===== config.mk =====
export PLATFORM = ihp-sg13g2
export DESIGN_NAME = fp16_calc_sequencer_flat
export DESIGN_NICKNAME = d
export VERILOG_FILES = /design/src/rtl/fp16_calc_pkg.sv /design/src/rtl/fp16_calc_sequencer_if.sv /design/src/rtl/hex_entry_buf.sv /design/src/rtl/fp16_calc_sequencer.sv /design/src/flat_wrapper.sv
export SDC_FILE = /design/constraint.sdc
export NUM_CORES = 1
export LEC_CHECK = 0
export BUFFER_PORTS_ARGS = -buffer_cell sg13g2_buf_1
export CAP_MARGIN = 5
export CORE_UTILIZATION = 56
export DETAILED_ROUTE_END_ITERATION = 7
export GPL_TIMING_DRIVEN = 1
export PLACE_DENSITY = 0.82
export SYNTH_ARGS = -nofsm -noshare
export SYNTH_HDL_FRONTEND = slang
export SYNTH_SLANG_ARGS = --single-unit

===== constraint.sdc =====
create_clock -name clk -period 2.7 [get_ports clk]
set_clock_uncertainty 0.05 [all_clocks]
set_input_delay 0.54 -clock clk [delete_from_list [all_inputs] [get_ports clk]]
set_output_delay 0.54 -clock clk [all_outputs]
set_load 0.03 [all_outputs]

===== src/rtl/fp16_calc_pkg.sv =====
// Shared types, widths and helpers for the keypad-driven FP16 calculator.
package fp16_calc_pkg;

  localparam int DIGITS    = 4;
  localparam int NIBBLE_W  = 4;
  localparam int OPERAND_W = 16;

  localparam logic [OPERAND_W-1:0] DEFAULT_ERR_PATTERN = 16'hEEEE;

  typedef enum logic [2:0] {
    ST_ENTER_A = 3'd0,
    ST_ENTER_B = 3'd1,
    ST_LAUNCH  = 3'd2,
    ST_WAIT    = 3'd3,
    ST_SHOW    = 3'd4,
    ST_ERR     = 3'd5
  } state_t;

  // Digits at or above the entered count stay dark, so a count of 0 blanks all.
  function automatic logic [DIGITS-1:0] count_to_blank(input logic [2:0] count);
    logic [DIGITS-1:0] mask;
    for (int n = 0; n < DIGITS; n++) begin
      mask[n] = (n >= int'(count));
    end
    return mask;
  endfunction

endpackage


===== src/rtl/fp16_calc_sequencer_if.sv =====
// Keypad, multiplier and display signals of the calculator sequencer.
interface fp16_calc_sequencer_if;
  import fp16_calc_pkg::*;

  logic                 key_valid;
  logic [NIBBLE_W-1:0]  key_code;
  logic                 btn_enter;
  logic                 btn_clear;
  logic                 mult_start;
  logic [OPERAND_W-1:0] mult_op_a;
  logic [OPERAND_W-1:0] mult_op_b;
  logic                 mult_done;
  logic [OPERAND_W-1:0] mult_result;
  logic [OPERAND_W-1:0] disp_value;
  logic [DIGITS-1:0]    disp_blank;
  logic                 busy;
  logic                 err;
  logic [2:0]           state_dbg;

  modport master (
    output key_valid, key_code, btn_enter, btn_clear, mult_done, mult_result,
    input  mult_start, mult_op_a, mult_op_b, disp_value, disp_blank, busy, err, state_dbg
  );

  modport slave (
    input  key_valid, key_code, btn_enter, btn_clear, mult_done, mult_result,
    output mult_start, mult_op_a, mult_op_b, disp_value, disp_blank, busy, err, state_dbg
  );

endinterface


===== src/rtl/hex_entry_buf.sv =====
// Four-digit hex entry shift register with a saturating digit count.
module hex_entry_buf
  import fp16_calc_pkg::*;
(
  input  logic                 clk,
  input  logic                 rst,
  input  logic                 i_shift_en,
  input  logic                 i_clear,
  input  logic [NIBBLE_W-1:0]  i_digit,
  output logic [OPERAND_W-1:0] o_buffer,
  output logic [2:0]           o_count
);

  logic [OPERAND_W-1:0] r_buffer;
  logic [2:0]           r_count;

  // Clear together with shift loads the digit as the first of a fresh entry.
  always_ff @(posedge clk or posedge rst) begin
    if (rst) begin
      r_buffer <= '0;
      r_count  <= '0;
    end else if (i_clear) begin
      if (i_shift_en) begin
        r_buffer <= {{(OPERAND_W-NIBBLE_W){1'b0}}, i_digit};
        r_count  <= 3'd1;
      end else begin
        r_buffer <= '0;
        r_count  <= '0;
      end
    end else if (i_shift_en && (r_count < 3'(DIGITS))) begin
      r_buffer <= {r_buffer[OPERAND_W-NIBBLE_W-1:0], i_digit};
      r_count  <= r_count + 3'd1;
    end
  end

  assign o_buffer = r_buffer;
  assign o_count  = r_count;

endmodule


===== src/rtl/fp16_calc_sequencer.sv =====
// Calculator controller: operand entry, multiplier launch with timeout, display drive.
module fp16_calc_sequencer
  import fp16_calc_pkg::*;
#(
  parameter int unsigned          TIMEOUT_CYCLES = 1024,
  parameter logic [OPERAND_W-1:0] ERR_PATTERN    = DEFAULT_ERR_PATTERN
) (
  input  logic                 clk,
  input  logic                 rst,
  fp16_calc_sequencer_if.slave bus
);

  localparam int TMR_W = $clog2(TIMEOUT_CYCLES);
  localparam logic [TMR_W-1:0] TMR_LAST = TMR_W'(TIMEOUT_CYCLES - 1);

  state_t               r_state;
  state_t               w_next_state;
  logic [OPERAND_W-1:0] r_op_a;
  logic [OPERAND_W-1:0] r_op_b;
  logic [OPERAND_W-1:0] r_result;
  logic [TMR_W-1:0]     r_timer;

  logic [OPERAND_W-1:0] w_buffer;
  logic [2:0]           w_count;
  logic                 w_enter;
  logic                 w_key;
  logic                 w_clear_all;
  logic                 w_buf_clear;
  logic                 w_buf_shift;
  logic                 w_load_a;
  logic                 w_load_b;
  logic                 w_load_res;

  assign w_enter = bus.btn_enter & ~bus.btn_clear;
  assign w_key   = bus.key_valid & ~bus.btn_clear & ~bus.btn_enter;

  hex_entry_buf u_entry (
    .clk        (clk),
    .rst        (rst),
    .i_shift_en (w_buf_shift),
    .i_clear    (w_buf_clear),
    .i_digit    (bus.key_code),
    .o_buffer   (w_buffer),
    .o_count    (w_count)
  );

  always_ff @(posedge clk or posedge rst) begin
    if (rst) begin
      r_state  <= ST_ENTER_A;
      r_op_a   <= '0;
      r_op_b   <= '0;
      r_result <= '0;
      r_timer  <= '0;
    end else begin
      r_state <= w_next_state;
      if (w_clear_all) begin
        r_op_a   <= '0;
        r_op_b   <= '0;
        r_result <= '0;
        r_timer  <= '0;
      end else begin
        if (w_load_a)   r_op_a   <= w_buffer;
        if (w_load_b)   r_op_b   <= w_buffer;
        if (w_load_res) r_result <= bus.mult_result;
        if (r_state == ST_LAUNCH) begin
          r_timer <= '0;
        end else if ((r_state == ST_WAIT) && (r_timer != TMR_LAST)) begin
          r_timer <= r_timer + 1'b1;
        end
      end
    end
  end

  always_comb begin
    w_next_state = r_state;
    w_clear_all  = 1'b0;
    w_buf_clear  = 1'b0;
    w_buf_shift  = 1'b0;
    w_load_a     = 1'b0;
    w_load_b     = 1'b0;
    w_load_res   = 1'b0;
    if (bus.btn_clear) begin
      w_next_state = ST_ENTER_A;
      w_clear_all  = 1'b1;
      w_buf_clear  = 1'b1;
    end else begin
      case (r_state)
        ST_ENTER_A: begin
          if (w_enter) begin
            if (w_count != 3'd0) begin
              w_load_a     = 1'b1;
              w_buf_clear  = 1'b1;
              w_next_state = ST_ENTER_B;
            end
          end else if (w_key) begin
            w_buf_shift = 1'b1;
          end
        end
        ST_ENTER_B: begin
          if (w_enter) begin
            if (w_count != 3'd0) begin
              w_load_b     = 1'b1;
              w_buf_clear  = 1'b1;
              w_next_state = ST_LAUNCH;
            end
          end else if (w_key) begin
            w_buf_shift = 1'b1;
          end
        end
        ST_LAUNCH: w_next_state = ST_WAIT;
        // A done pulse on the final count still wins over the timeout.
        ST_WAIT: begin
          if (bus.mult_done) begin
            w_load_res   = 1'b1;
            w_next_state = ST_SHOW;
          end else if (r_timer == TMR_LAST) begin
            w_next_state = ST_ERR;
          end
        end
        ST_SHOW: begin
          if (w_enter) begin
            w_next_state = ST_LAUNCH;
          end else if (w_key) begin
            w_buf_clear  = 1'b1;
            w_buf_shift  = 1'b1;
            w_next_state = ST_ENTER_A;
          end
        end
        ST_ERR:  w_next_state = ST_ERR;
        default: w_next_state = ST_ENTER_A;
      endcase
    end
  end

  always_comb begin
    bus.disp_value = '0;
    bus.disp_blank = '1;
    case (r_state)
      ST_ENTER_A, ST_ENTER_B: begin
        bus.disp_value = w_buffer;
        bus.disp_blank = count_to_blank(w_count);
      end
      ST_LAUNCH, ST_WAIT: begin
        bus.disp_value = r_op_b;
        bus.disp_blank = '1;
      end
      ST_SHOW: begin
        bus.disp_value = r_result;
        bus.disp_blank = '0;
      end
      ST_ERR: begin
        bus.disp_value = ERR_PATTERN;
        bus.disp_blank = '0;
      end
      default: begin
        bus.disp_value = '0;
        bus.disp_blank = '1;
      end
    endcase
  end

  assign bus.mult_start = (r_state == ST_LAUNCH);
  assign bus.mult_op_a  = r_op_a;
  assign bus.mult_op_b  = r_op_b;
  assign bus.busy       = (r_state == ST_LAUNCH) || (r_state == ST_WAIT);
  assign bus.err        = (r_state == ST_ERR);
  assign bus.state_dbg  = r_state;

endmodule

===== src/flat_wrapper.sv =====
// flat-port wrapper written by rule: the top's interface ports become plain ports
module fp16_calc_sequencer_flat import fp16_calc_pkg::*;
#(
  parameter int unsigned          TIMEOUT_CYCLES = 1024,
  parameter logic [OPERAND_W-1:0] ERR_PATTERN    = DEFAULT_ERR_PATTERN
)
  (clk, rst, bus_key_valid, bus_key_code, bus_btn_enter, bus_btn_clear, bus_mult_done, bus_mult_result, bus_mult_start, bus_mult_op_a, bus_mult_op_b, bus_disp_value, bus_disp_blank, bus_busy, bus_err, bus_state_dbg);
  fp16_calc_sequencer_if bus_i ();
  input  logic clk;
  input  logic rst;
  input wire logic [$bits(bus_i.key_valid)-1:0] bus_key_valid;
  input wire logic [$bits(bus_i.key_code)-1:0] bus_key_code;
  input wire logic [$bits(bus_i.btn_enter)-1:0] bus_btn_enter;
  input wire logic [$bits(bus_i.btn_clear)-1:0] bus_btn_clear;
  input wire logic [$bits(bus_i.mult_done)-1:0] bus_mult_done;
  input wire logic [$bits(bus_i.mult_result)-1:0] bus_mult_result;
  output wire logic [$bits(bus_i.mult_start)-1:0] bus_mult_start;
  output wire logic [$bits(bus_i.mult_op_a)-1:0] bus_mult_op_a;
  output wire logic [$bits(bus_i.mult_op_b)-1:0] bus_mult_op_b;
  output wire logic [$bits(bus_i.disp_value)-1:0] bus_disp_value;
  output wire logic [$bits(bus_i.disp_blank)-1:0] bus_disp_blank;
  output wire logic [$bits(bus_i.busy)-1:0] bus_busy;
  output wire logic [$bits(bus_i.err)-1:0] bus_err;
  output wire logic [$bits(bus_i.state_dbg)-1:0] bus_state_dbg;
  assign bus_i.key_valid = bus_key_valid;
  assign bus_i.key_code = bus_key_code;
  assign bus_i.btn_enter = bus_btn_enter;
  assign bus_i.btn_clear = bus_btn_clear;
  assign bus_i.mult_done = bus_mult_done;
  assign bus_i.mult_result = bus_mult_result;
  assign bus_mult_start = bus_i.mult_start;
  assign bus_mult_op_a = bus_i.mult_op_a;
  assign bus_mult_op_b = bus_i.mult_op_b;
  assign bus_disp_value = bus_i.disp_value;
  assign bus_disp_blank = bus_i.disp_blank;
  assign bus_busy = bus_i.busy;
  assign bus_err = bus_i.err;
  assign bus_state_dbg = bus_i.state_dbg;
  fp16_calc_sequencer #(.TIMEOUT_CYCLES(TIMEOUT_CYCLES), .ERR_PATTERN(ERR_PATTERN)) u_core (.clk(clk), .rst(rst), .bus(bus_i));
endmodule

# Word-level counts from Yosys, hierarchy flattened
# Cells that the tools add are included.
# W data, S select, Z words.
# totals
regBits	80
inputBits	26
out_inout_bits	58
word_cells	90
# op_classes
addsub	2
order_cmp	5
n_eq_ne	13
mux	43
bitwise	5
reduce_logical	15
# op_table
cell	count
$mux W16	8
$pmux W16 S4	1
$mux W3	11
$mux W10	3
$pmux W3 S6	1
$mux W1	16
$ne A3 B2 Y1 const B	4
$add A10 B1 Y10 const B	1
$eq A10 B10 Y1 const B	1
$ne A10 B10 Y1 const B	1
$pmux W4 S2	1
$reduce_bool A2 Y1	4
$eq A3 B2 Y1 const B	2
$eq A3 B3 Y1 const B	2
$ge A1 B3 Y1 const A	2
$ge A2 B3 Y1 const A	2
$reduce_and A6 Y1	1
$reduce_bool A3 Y1	2
$reduce_or A2 Y1	3
$mux W4	1
$ne A4 B2 Y1 const B	1
$ne A4 B4 Y1 const B	1
$add A3 B1 Y3 const B	1
$and A1 B1 Y1	3
other kinds (8)	10

# Depth between registers and ports, before layout
# Gate-level depths: netlist of the first run.
# depth
depth_word	10
depth_mapped	7

# Cells and area by module
# A second synthesis of the first run with hierarchy kept.
# unflattened
hier_cells	428
area_unflattened_um2	7466.1
# by_module_without_submodules
mod	instances	cells_each	area_each_um2
fp16_calc_sequencer	1	342	5864.0
hex_entry_buf	1	86	1602.1

# Worst setup path before layout of the first run
# OpenSTA, ideal clock, no wires.
# synth_path
path_type	reg-to-output
from	reg u_core.r_state[1] (netlist: u_core.bus.state_dbg[1])
to	out bus_disp_value[5]
arrival_ps	1063
path_slack_ps	1047
path_stages_with_launch	7
n_path_buf	3
path_cell_list	dfrbpq_1 buf_4 buf_4 buf_1 and2_1 a21oi_1 o21ai_1
# synth_between
elab_chain_cells	3
elab_cells_between_ends	9
cone_classes	eq/ne: 5; mux: 1; reduce/logical: 3
# synth_rtl
element	line	text
start, declared	fp16_calc_sequencer.sv:16	state_t r_state;
start signal, assigned	fp16_calc_sequencer.sv:55	r_state <= w_next_state;
$eq A3 B2 Y1 (tied with other cells)	fp16_calc_sequencer.sv:138	case (r_state)
$reduce_or A2 Y1, on equally long branches	n/a	
$pmux W16 S4 *	fp16_calc_sequencer.sv:138	
end, declared	flat_wrapper.sv:20	output wire logic [$bits(bus_i.disp_value)-1:0] bus_disp_value;
# Mark *: on every way between the ends. The rest lies on a longest branch, timed or not.

# Worst setup path after layout of the first run
# layout_path
from	reg u_core.r_state[2] (netlist: u_core.bus.state_dbg[2])
to	out bus_disp_value[8]
# Same word-level chain as after synthesis.

==> results of run 1 <==
## tightest hold or removal path: cells and delay by family, from the launching register on
kind / cells / cell delay, ps
flip-flops: 1 / 170
AO/OA/AOI/OAI: 1 / 40
AND/OR/NAND/NOR: 1 / 40
## power by group through the flow
stage	sequential, mW	clock (mW)	combinational, mW
2_1_floorplan	1.64	0	0.0753
3_3_place_gp	1.64	0	0.106
3_5_place_dp	1.64	0	0.109
4_1_cts	1.63	0.751	0.110
5_1_grt	1.63	0.797	0.120
6_report	1.63	0.741	0.110
## stage by stage
| stage | cells | area [um2] | setup slack (ps) |
|---|---|---|---|
| after floorplan | 436 | 7660 | 514 |
| after global placement | 533 | 8260 | 916 |
| after detailed placement | 533 | 8260 | 871 |
| after CTS | 550 | 8650 | 620 |
| after global routing | 550 | 8650 | 508 |
| final | 550 | 8650 | 633 |
## cells in the mapped netlist, types with 5 or more instances
cell,count
nor3_1,13
a21oi_1,19
buf_2,8
and2_1,32
nand2_1,28
mux2_1,53
buf_4,6
nor2b_1,40
or2_1,5
nor3_2,6
nor2_1,17
dfrbpq_1,80
inv_1,31
o21ai_1,47
buf_1,13
## worst paths after layout
kind	from	depth (start not counted)	slack, ps	to
max	u_core.bus.state_dbg[2]	5	630	bus_disp_value[8]
min	u_core.r_result[3]	2	240	u_core.r_result[3]
max reg2reg	u_core.bus.state_dbg[0]	8	1100	u_core.r_result[5]
min reg2reg	u_core.r_result[3]	2	240	u_core.r_result[3]
max in group asynchronous	rst	5	1490	u_core.r_timer[2]
min in group asynchronous	rst	2	410	u_core.u_entry.o_buffer[9]
## logic make-up after synthesis
group | Yosys count
mux | 53
compound gates | 74
flops | 80
buf+inv | 62
xor+xnor | 3
simple gates | 164
## cell usage in the layout, fill, tap and decap left out, types with 16 or more instances in the layout
| cell | count |
|---|---|
| dfrbpq_1 | 80 |
| buf_8 | 16 |
| a21oi_1 | 19 |
| o21ai_1 | 47 |
| nor2b_1 | 40 |
| nor2_1 | 17 |
| nand2_1 | 28 |
| buf_1 | 127 |
| mux2_1 | 53 |
| and2_1 | 32 |
| inv_1 | 31 |
## metal layers
layer / global-route usage [%] / up-vias
Metal5: 0 / -
Metal1: - / 1755
Metal4: 0.334 / 0
Metal2: 22.6 / 1488
Metal3: 13.3 / 94
## final cells by class
| cell class | instances | area, um2 |
|---|---|---|
| inverters | 32 | 176 |
| fillers | 655 | 4570 |
| clock buffers | 17 | 392 |
| flip-flops and latches | 80 | 3920 |
| multi-input cells | 294 | 3240 |
| repair buffers | 127 | 922 |
## registers in the layout, summed over array words and instances, names as in the netlist
name	count
u_core.bus.mult_op_a	16
u_core.bus.mult_op_b	16
u_core.r_result	16
u_core.u_entry.o_buffer	16
u_core.r_timer	10
u_core.bus.state_dbg	3
u_core.u_entry.o_count	3
==> flow_summary_export.csv, run 1 <==
group,metric,value,unit
outcome,status,"finished with violations",
outcome,violations,"fanout limit",
synthesis,synth_area,7660,um2
global_routing,antenna_found_initial,0,
synthesis,ys.flop_type,"dfrbpq_1",
pwr,power.total,2.48,mW
critical_path,slowest_delay,300,ps
global_routing,grt_max_degree,17,
synthesis,synth-xor-area-share,0.568,%
pwr,ir_worst_vdd,3.02,mV
pwr,combPwrFrac,4.4,%
sta,timing.final.hold_violations,0,
floorplan,die_area,23100,um2
synthesis,synth-compound-area-share,9.21,%
synthesis,yosys.area_share.simple,20.0,%
clocking,cts.sinks,80,
pwr,p_per_area,286,nW/um2
min_path,hp-class,"flop to flop",
synthesis,synth_cell_types,34,
sta,whs,237,ps
sta,fin_tns_setup,0,ps
routing,wl_metal2,7670,um
clocking,clock_tree.htree_level_count,4,
synthesis,synth_cells,436,
critical_path,critPathCaptureType,"output port",
pwr,leakage,333,nW
sta,setup_viol,0,
routing,ant_nets,0,
routing,drt_iter0_markers,213,
synthesis,ys_warn_count,1,
floorplan,start_util,57.9,%
critical_path,worstPathMaxFanout,7,
clocking,cts_buffers,17,
sta,finalMaxSlewViolations,0,
critical_path,slowest_stage,"nor2b_1",
floorplan,io-pin-count,84,
finish,utilization,65.4,%
placed_design,hpwl,11500,um
critical_path,critPathTopFamily,"simple AND/OR/NAND/NOR gates",
sta,rsz0062_at_grt,"no",
floorplan,taps,0,
routing,wl_per_cell,26.6,um
sta,period_share,76.6,%
synthesis,synth_seq_cells,80,
finish,final_net_count,578,
critical_path,cp.required,2110,ps
global_routing,grt_first_pass_wirelength,23000,um
routing,wl_metal3,6390,um
sta,worst_pin_slew,394,ps
global_routing,track_usage,8.76,%
synthesis,yosysSeqAreaShare,51.1,%
critical_path,path_cells,"nor2b_1, and2_1, nand2_1, o21ai_1, buf_1",
synthesis,syn_nets,462,
routing,dr.pass1.iters,4,
routing,route.metal4.wl,582,um
global_routing,grt_pass1_vias,3449,
floorplan,core,13200,um2
pwr,p_sw_share,15.1,%
critical_path,cp-start-kind,"flop",
routing,vias_per_cell,6.07,
floorplan,die_x,152,um
synthesis,synthMuxAreaShare,12.5,%
clocking,clock_latency,330,ps
sta,drv_fanout,1,
placed_design,gp_congestion,0.544,
clocking,cts.clk_slew.worst_paths,30,ps
synthesis,synth_top_area_share,51.1,%
sta,fmax,484,MHz
routing,wirelength,14600,um
critical_path,critical_path_class,"flop to output port",
routing,vias,3337,
pwr,clock_power_share,29.9,%
clocking,cts-root-buf,"buf_4",
clocking,cts_hold_buf,0,
flow_run,cap_violations,0,
floorplan,die_h,152,um
clocking,cts_tree,"built",
finish,syn_to_final_growth,12.9,%
placed_design,port_buffers,83,
synthesis,syn_area_per_cell,17.6,um2
finish,final_layout_size_suffix_gt1_share,5.45,%
routing,drc,0,
clocking,clockBufferDepth,2,
critical_path,arrival,1480,ps
pwr,switchingPower,0.374,mW
sta,max-slew-margin-rel,84.3,%
pwr,pwr-share-seq,65.7,%
clocking,cts_setup_buffers,0,
pwr,intPower,2.10,mW
sta,min_period,2070,ps
finish,diodes,0,
critical_path,cp_num_buf_inv,1,
routing,top_layer_used,"Metal4",
clocking,post_cts_resized,0,
synthesis,synth_area_leader_cell,"dfrbpq_1",
floorplan,num_rows,30,
synthesis,synth_comb_area_leader,"simple AND/OR/NAND/NOR gates",
global_routing,grt-ovfl-total,0,
synthesis,synth_top_cells_by_area,"dfrbpq_1, mux2_1, o21ai_1",
Note: power is estimated with default switching activity, not from simulation.
==> run 2, diff against run 1 <==
ABC_AREA = 1   (was not set)
CORE_UTILIZATION = 50   (was 56)
PLACE_DENSITY = 0.78   (was 0.82)
clock period = 1.75 ns   (was 2.7 ns; I/O delays follow)
==> run 2 against run 1 <==
  * The flow still finishes with violations (fanout limit)
  * Synthesized cell count up 5.5%
  * Core utilization down 5.2 points
  * Sequential power up 55%
  * Non-clock buffer count up 9
  * Sequential cell count unchanged
  * Worst hold slack worse by 110 ps
  * Worst setup slack worse by 550 ps
  * Sequential share of layout area up 1.6 points
  * Largest cell class unchanged
  * Largest power group unchanged
  * Highest routed layer is now Metal5
==> flow_summary_export.csv, run 2 <==
group,metric,value,unit
pwr,p_per_area,461,nW/um2
synthesis,synth_cell_types,23,
floorplan,num_rows,31,
global_routing,grt_first_pass_wirelength,23500,um
routing,wl_metal2,7570,um
synthesis,synth.most_common_cell,"nand2_1",
placed_design,place_area,7920,um2
sta,max-slew-margin-rel,90.8,%
critical_path,cp.required,1350,ps
synthesis,ys_warn_count,1,
placed_design,placedCellCount,575,
critical_path,critical_path_class,"flop to output port",
synthesis,syn_area_per_cell,15.4,um2
routing,ant_nets,0,
critical_path,cp-start-kind,"flop",
sta,finalMaxSlewViolations,0,
global_routing,grt-ovfl-total,0,
finish,final_area,8360,um2
clocking,cts_buffers,17,
routing,wirelength,14600,um
pwr,leakage,384,nW
sta,fin_tns_setup,0,ps
synthesis,syn_nets,486,
finish,syn_to_final_growth,17.8,%
floorplan,start_util,51.1,%
finish,final_net_count,622,
global_routing,grt_pass1_vias,3578,
clocking,cts-root-buf,"buf_4",
global_routing,antenna_found_initial,0,
clocking,cts.sinks,80,
synthesis,synth_seq_cells,80,
synthesis,synth_top_cells_by_area,"dfrbpq_1, nand2_1, o21ai_1",
routing,drt_iter0_markers,266,
placed_design,gp_congestion,0.533,
floorplan,die_area,23800,um2
outcome,status,"finished with violations",
critical_path,arrival,1260,ps
sta,drv_fanout,1,
synthesis,synth_top_area_share,55.2,%
synthesis,yosysSeqAreaShare,55.2,%
floorplan,die_x,154,um
clocking,clock_latency,340,ps
routing,route.metal4.wl,550,um
sta,timing.final.hold_violations,0,
synthesis,synth_area_leader_cell,"dfrbpq_1",
synthesis,synth_cells,460,
sta,min_period,1660,ps
floorplan,core,13900,um2
finish,final_common_cell,"buf_1",
finish,final_layout_size_suffix_gt1_share,9.60,%
routing,dr.pass1.iters,4,
sta,fmax,601,MHz
routing,wl_per_cell,24.5,um
routing,drc,0,
flow_run,cap_violations,0,
pwr,ir_worst_vdd,6.21,mV
routing,vias,3521,
clocking,cts_tree,"built",
sta,setup_ws,85.9,ps
critical_path,critPathCaptureType,"output port",
outcome,violations,"fanout limit",
sta,setup_viol,0,
sta,period_share,95.1,%
finish,final_cells,594,
synthesis,synth_commonest_cells,"nand2_1, dfrbpq_1, inv_1",
finish,final_cell_mix,"buf_1, nand2_1, dfrbpq_1, o21ai_1, inv_1",
critical_path,worstPathMaxFanout,8,
routing,vias_per_cell,5.93,
synthesis,synth_area,7100,um2
finish,diodes,0,
placed_design,hpwl,11800,um
placed_design,port_buffers,83,
global_routing,grt_max_degree,17,
synthesis,ys.flop_type,"dfrbpq_1",
floorplan,taps,0,
sta,worst_pin_slew,230,ps
routing,wl_metal3,6450,um
finish,fill_cells,752,
floorplan,die_h,154,um
sta,whs,126,ps
global_routing,track_usage,8.74,%
clocking,clockBufferDepth,2,
placed_design,pre_cts_slack,166,ps
clocking,clock_tree.htree_level_count,4,
min_path,hp-class,"input port to flop",
clocking,cts.clk_slew.worst_paths,30,ps
floorplan,io-pin-count,84,
## run 2: changes by cell type after synthesis, moves of 9 or more
cell,delta
nand3_1,+25
nor2_1,+9
mux2_1,-53
nor3_1,+22
and2_1,-32
a21oi_1,-10
a21o_1,+27
inv_1,+25
nand2_1,+66
nor2b_1,-35
## run 2: per-stage QoR
stage / power (mW) / util [%]
6_report: 3.86 / 60.2
5_1_grt: 3.97 / 60.2
4_1_cts: 3.87 / 59.8
3_5_place_dp: 2.74 / 57.0
3_3_place_gp: 2.73 / 56.9
2_1_floorplan: 2.67 / -
## run 2: path summary, 6_finish.rpt
kind	slack, ps	cells past startpoint	start	endpoint
max	90	7	u_core.bus.state_dbg[2]	bus_disp_value[9]
min	130	3	bus_mult_result[7]	u_core.r_result[7]
max reg2reg	370	10	u_core.bus.state_dbg[1]	u_core.bus.mult_op_b[7]
min reg2reg	250	2	u_core.r_result[9]	u_core.r_result[9]
max in group asynchronous	830	5	rst	u_core.r_timer[7]
min in group asynchronous	240	2	rst	u_core.bus.mult_op_a[1]
## run 2: cell families after synthesis
kind of cell           synth area share [%]
AND/OR/NAND/NOR                        23.7
buffers and inverters                  7.10
AO/OA/AOI/OAI                          13.6
XOR/XNOR                              0.409
flip-flops                             55.2
## run 2: area by class of cell
type | count | area, um2 | area share (%)
Inverter | 60 | 345 | 4.12
Multi-Input combinational cell | 301 | 2690 | 32.1
Clock buffer | 17 | 392 | 4.69
Sequential cell | 80 | 3920 | 46.9
Timing Repair Buffer | 136 | 1020 | 12.2
## run 2: repair_timing
| action | in CTS | in global routing |
|---|---|---|
| pin swaps | 0 | 0 |
| setup buffers | 0 | 2 |
| setup endpoints to repair | 7 | 14 |
| hold buffers | 0 | 0 |
| gates resized for setup | 2 | 18 |
## run 2: routing by layer
metal   vias up  GRT usage (%)  share of wire [%]
Metal2     1582           22.5                 52
Metal5        -              0              0.034
Metal4        2          0.155                3.8
Metal3      101           13.4                 44
Metal1     1836              -                  -
## run 2: report_power, final
group          internal [mW]  total [mW]  switching [mW]
Clock                  0.689        1.14           0.452
Sequential              2.51        2.53          0.0167
Combinational         0.0567       0.190           0.133
Total                   3.25        3.86           0.602
## run 2: critical path, stage by stage (launching register included)
cell and delay [ps]:
dfrbpq_1 210, inv_2 70, nor2_1 120, buf_2 130, buf_2 130, o21ai_1 60, nand3_1 40, buf_1 150
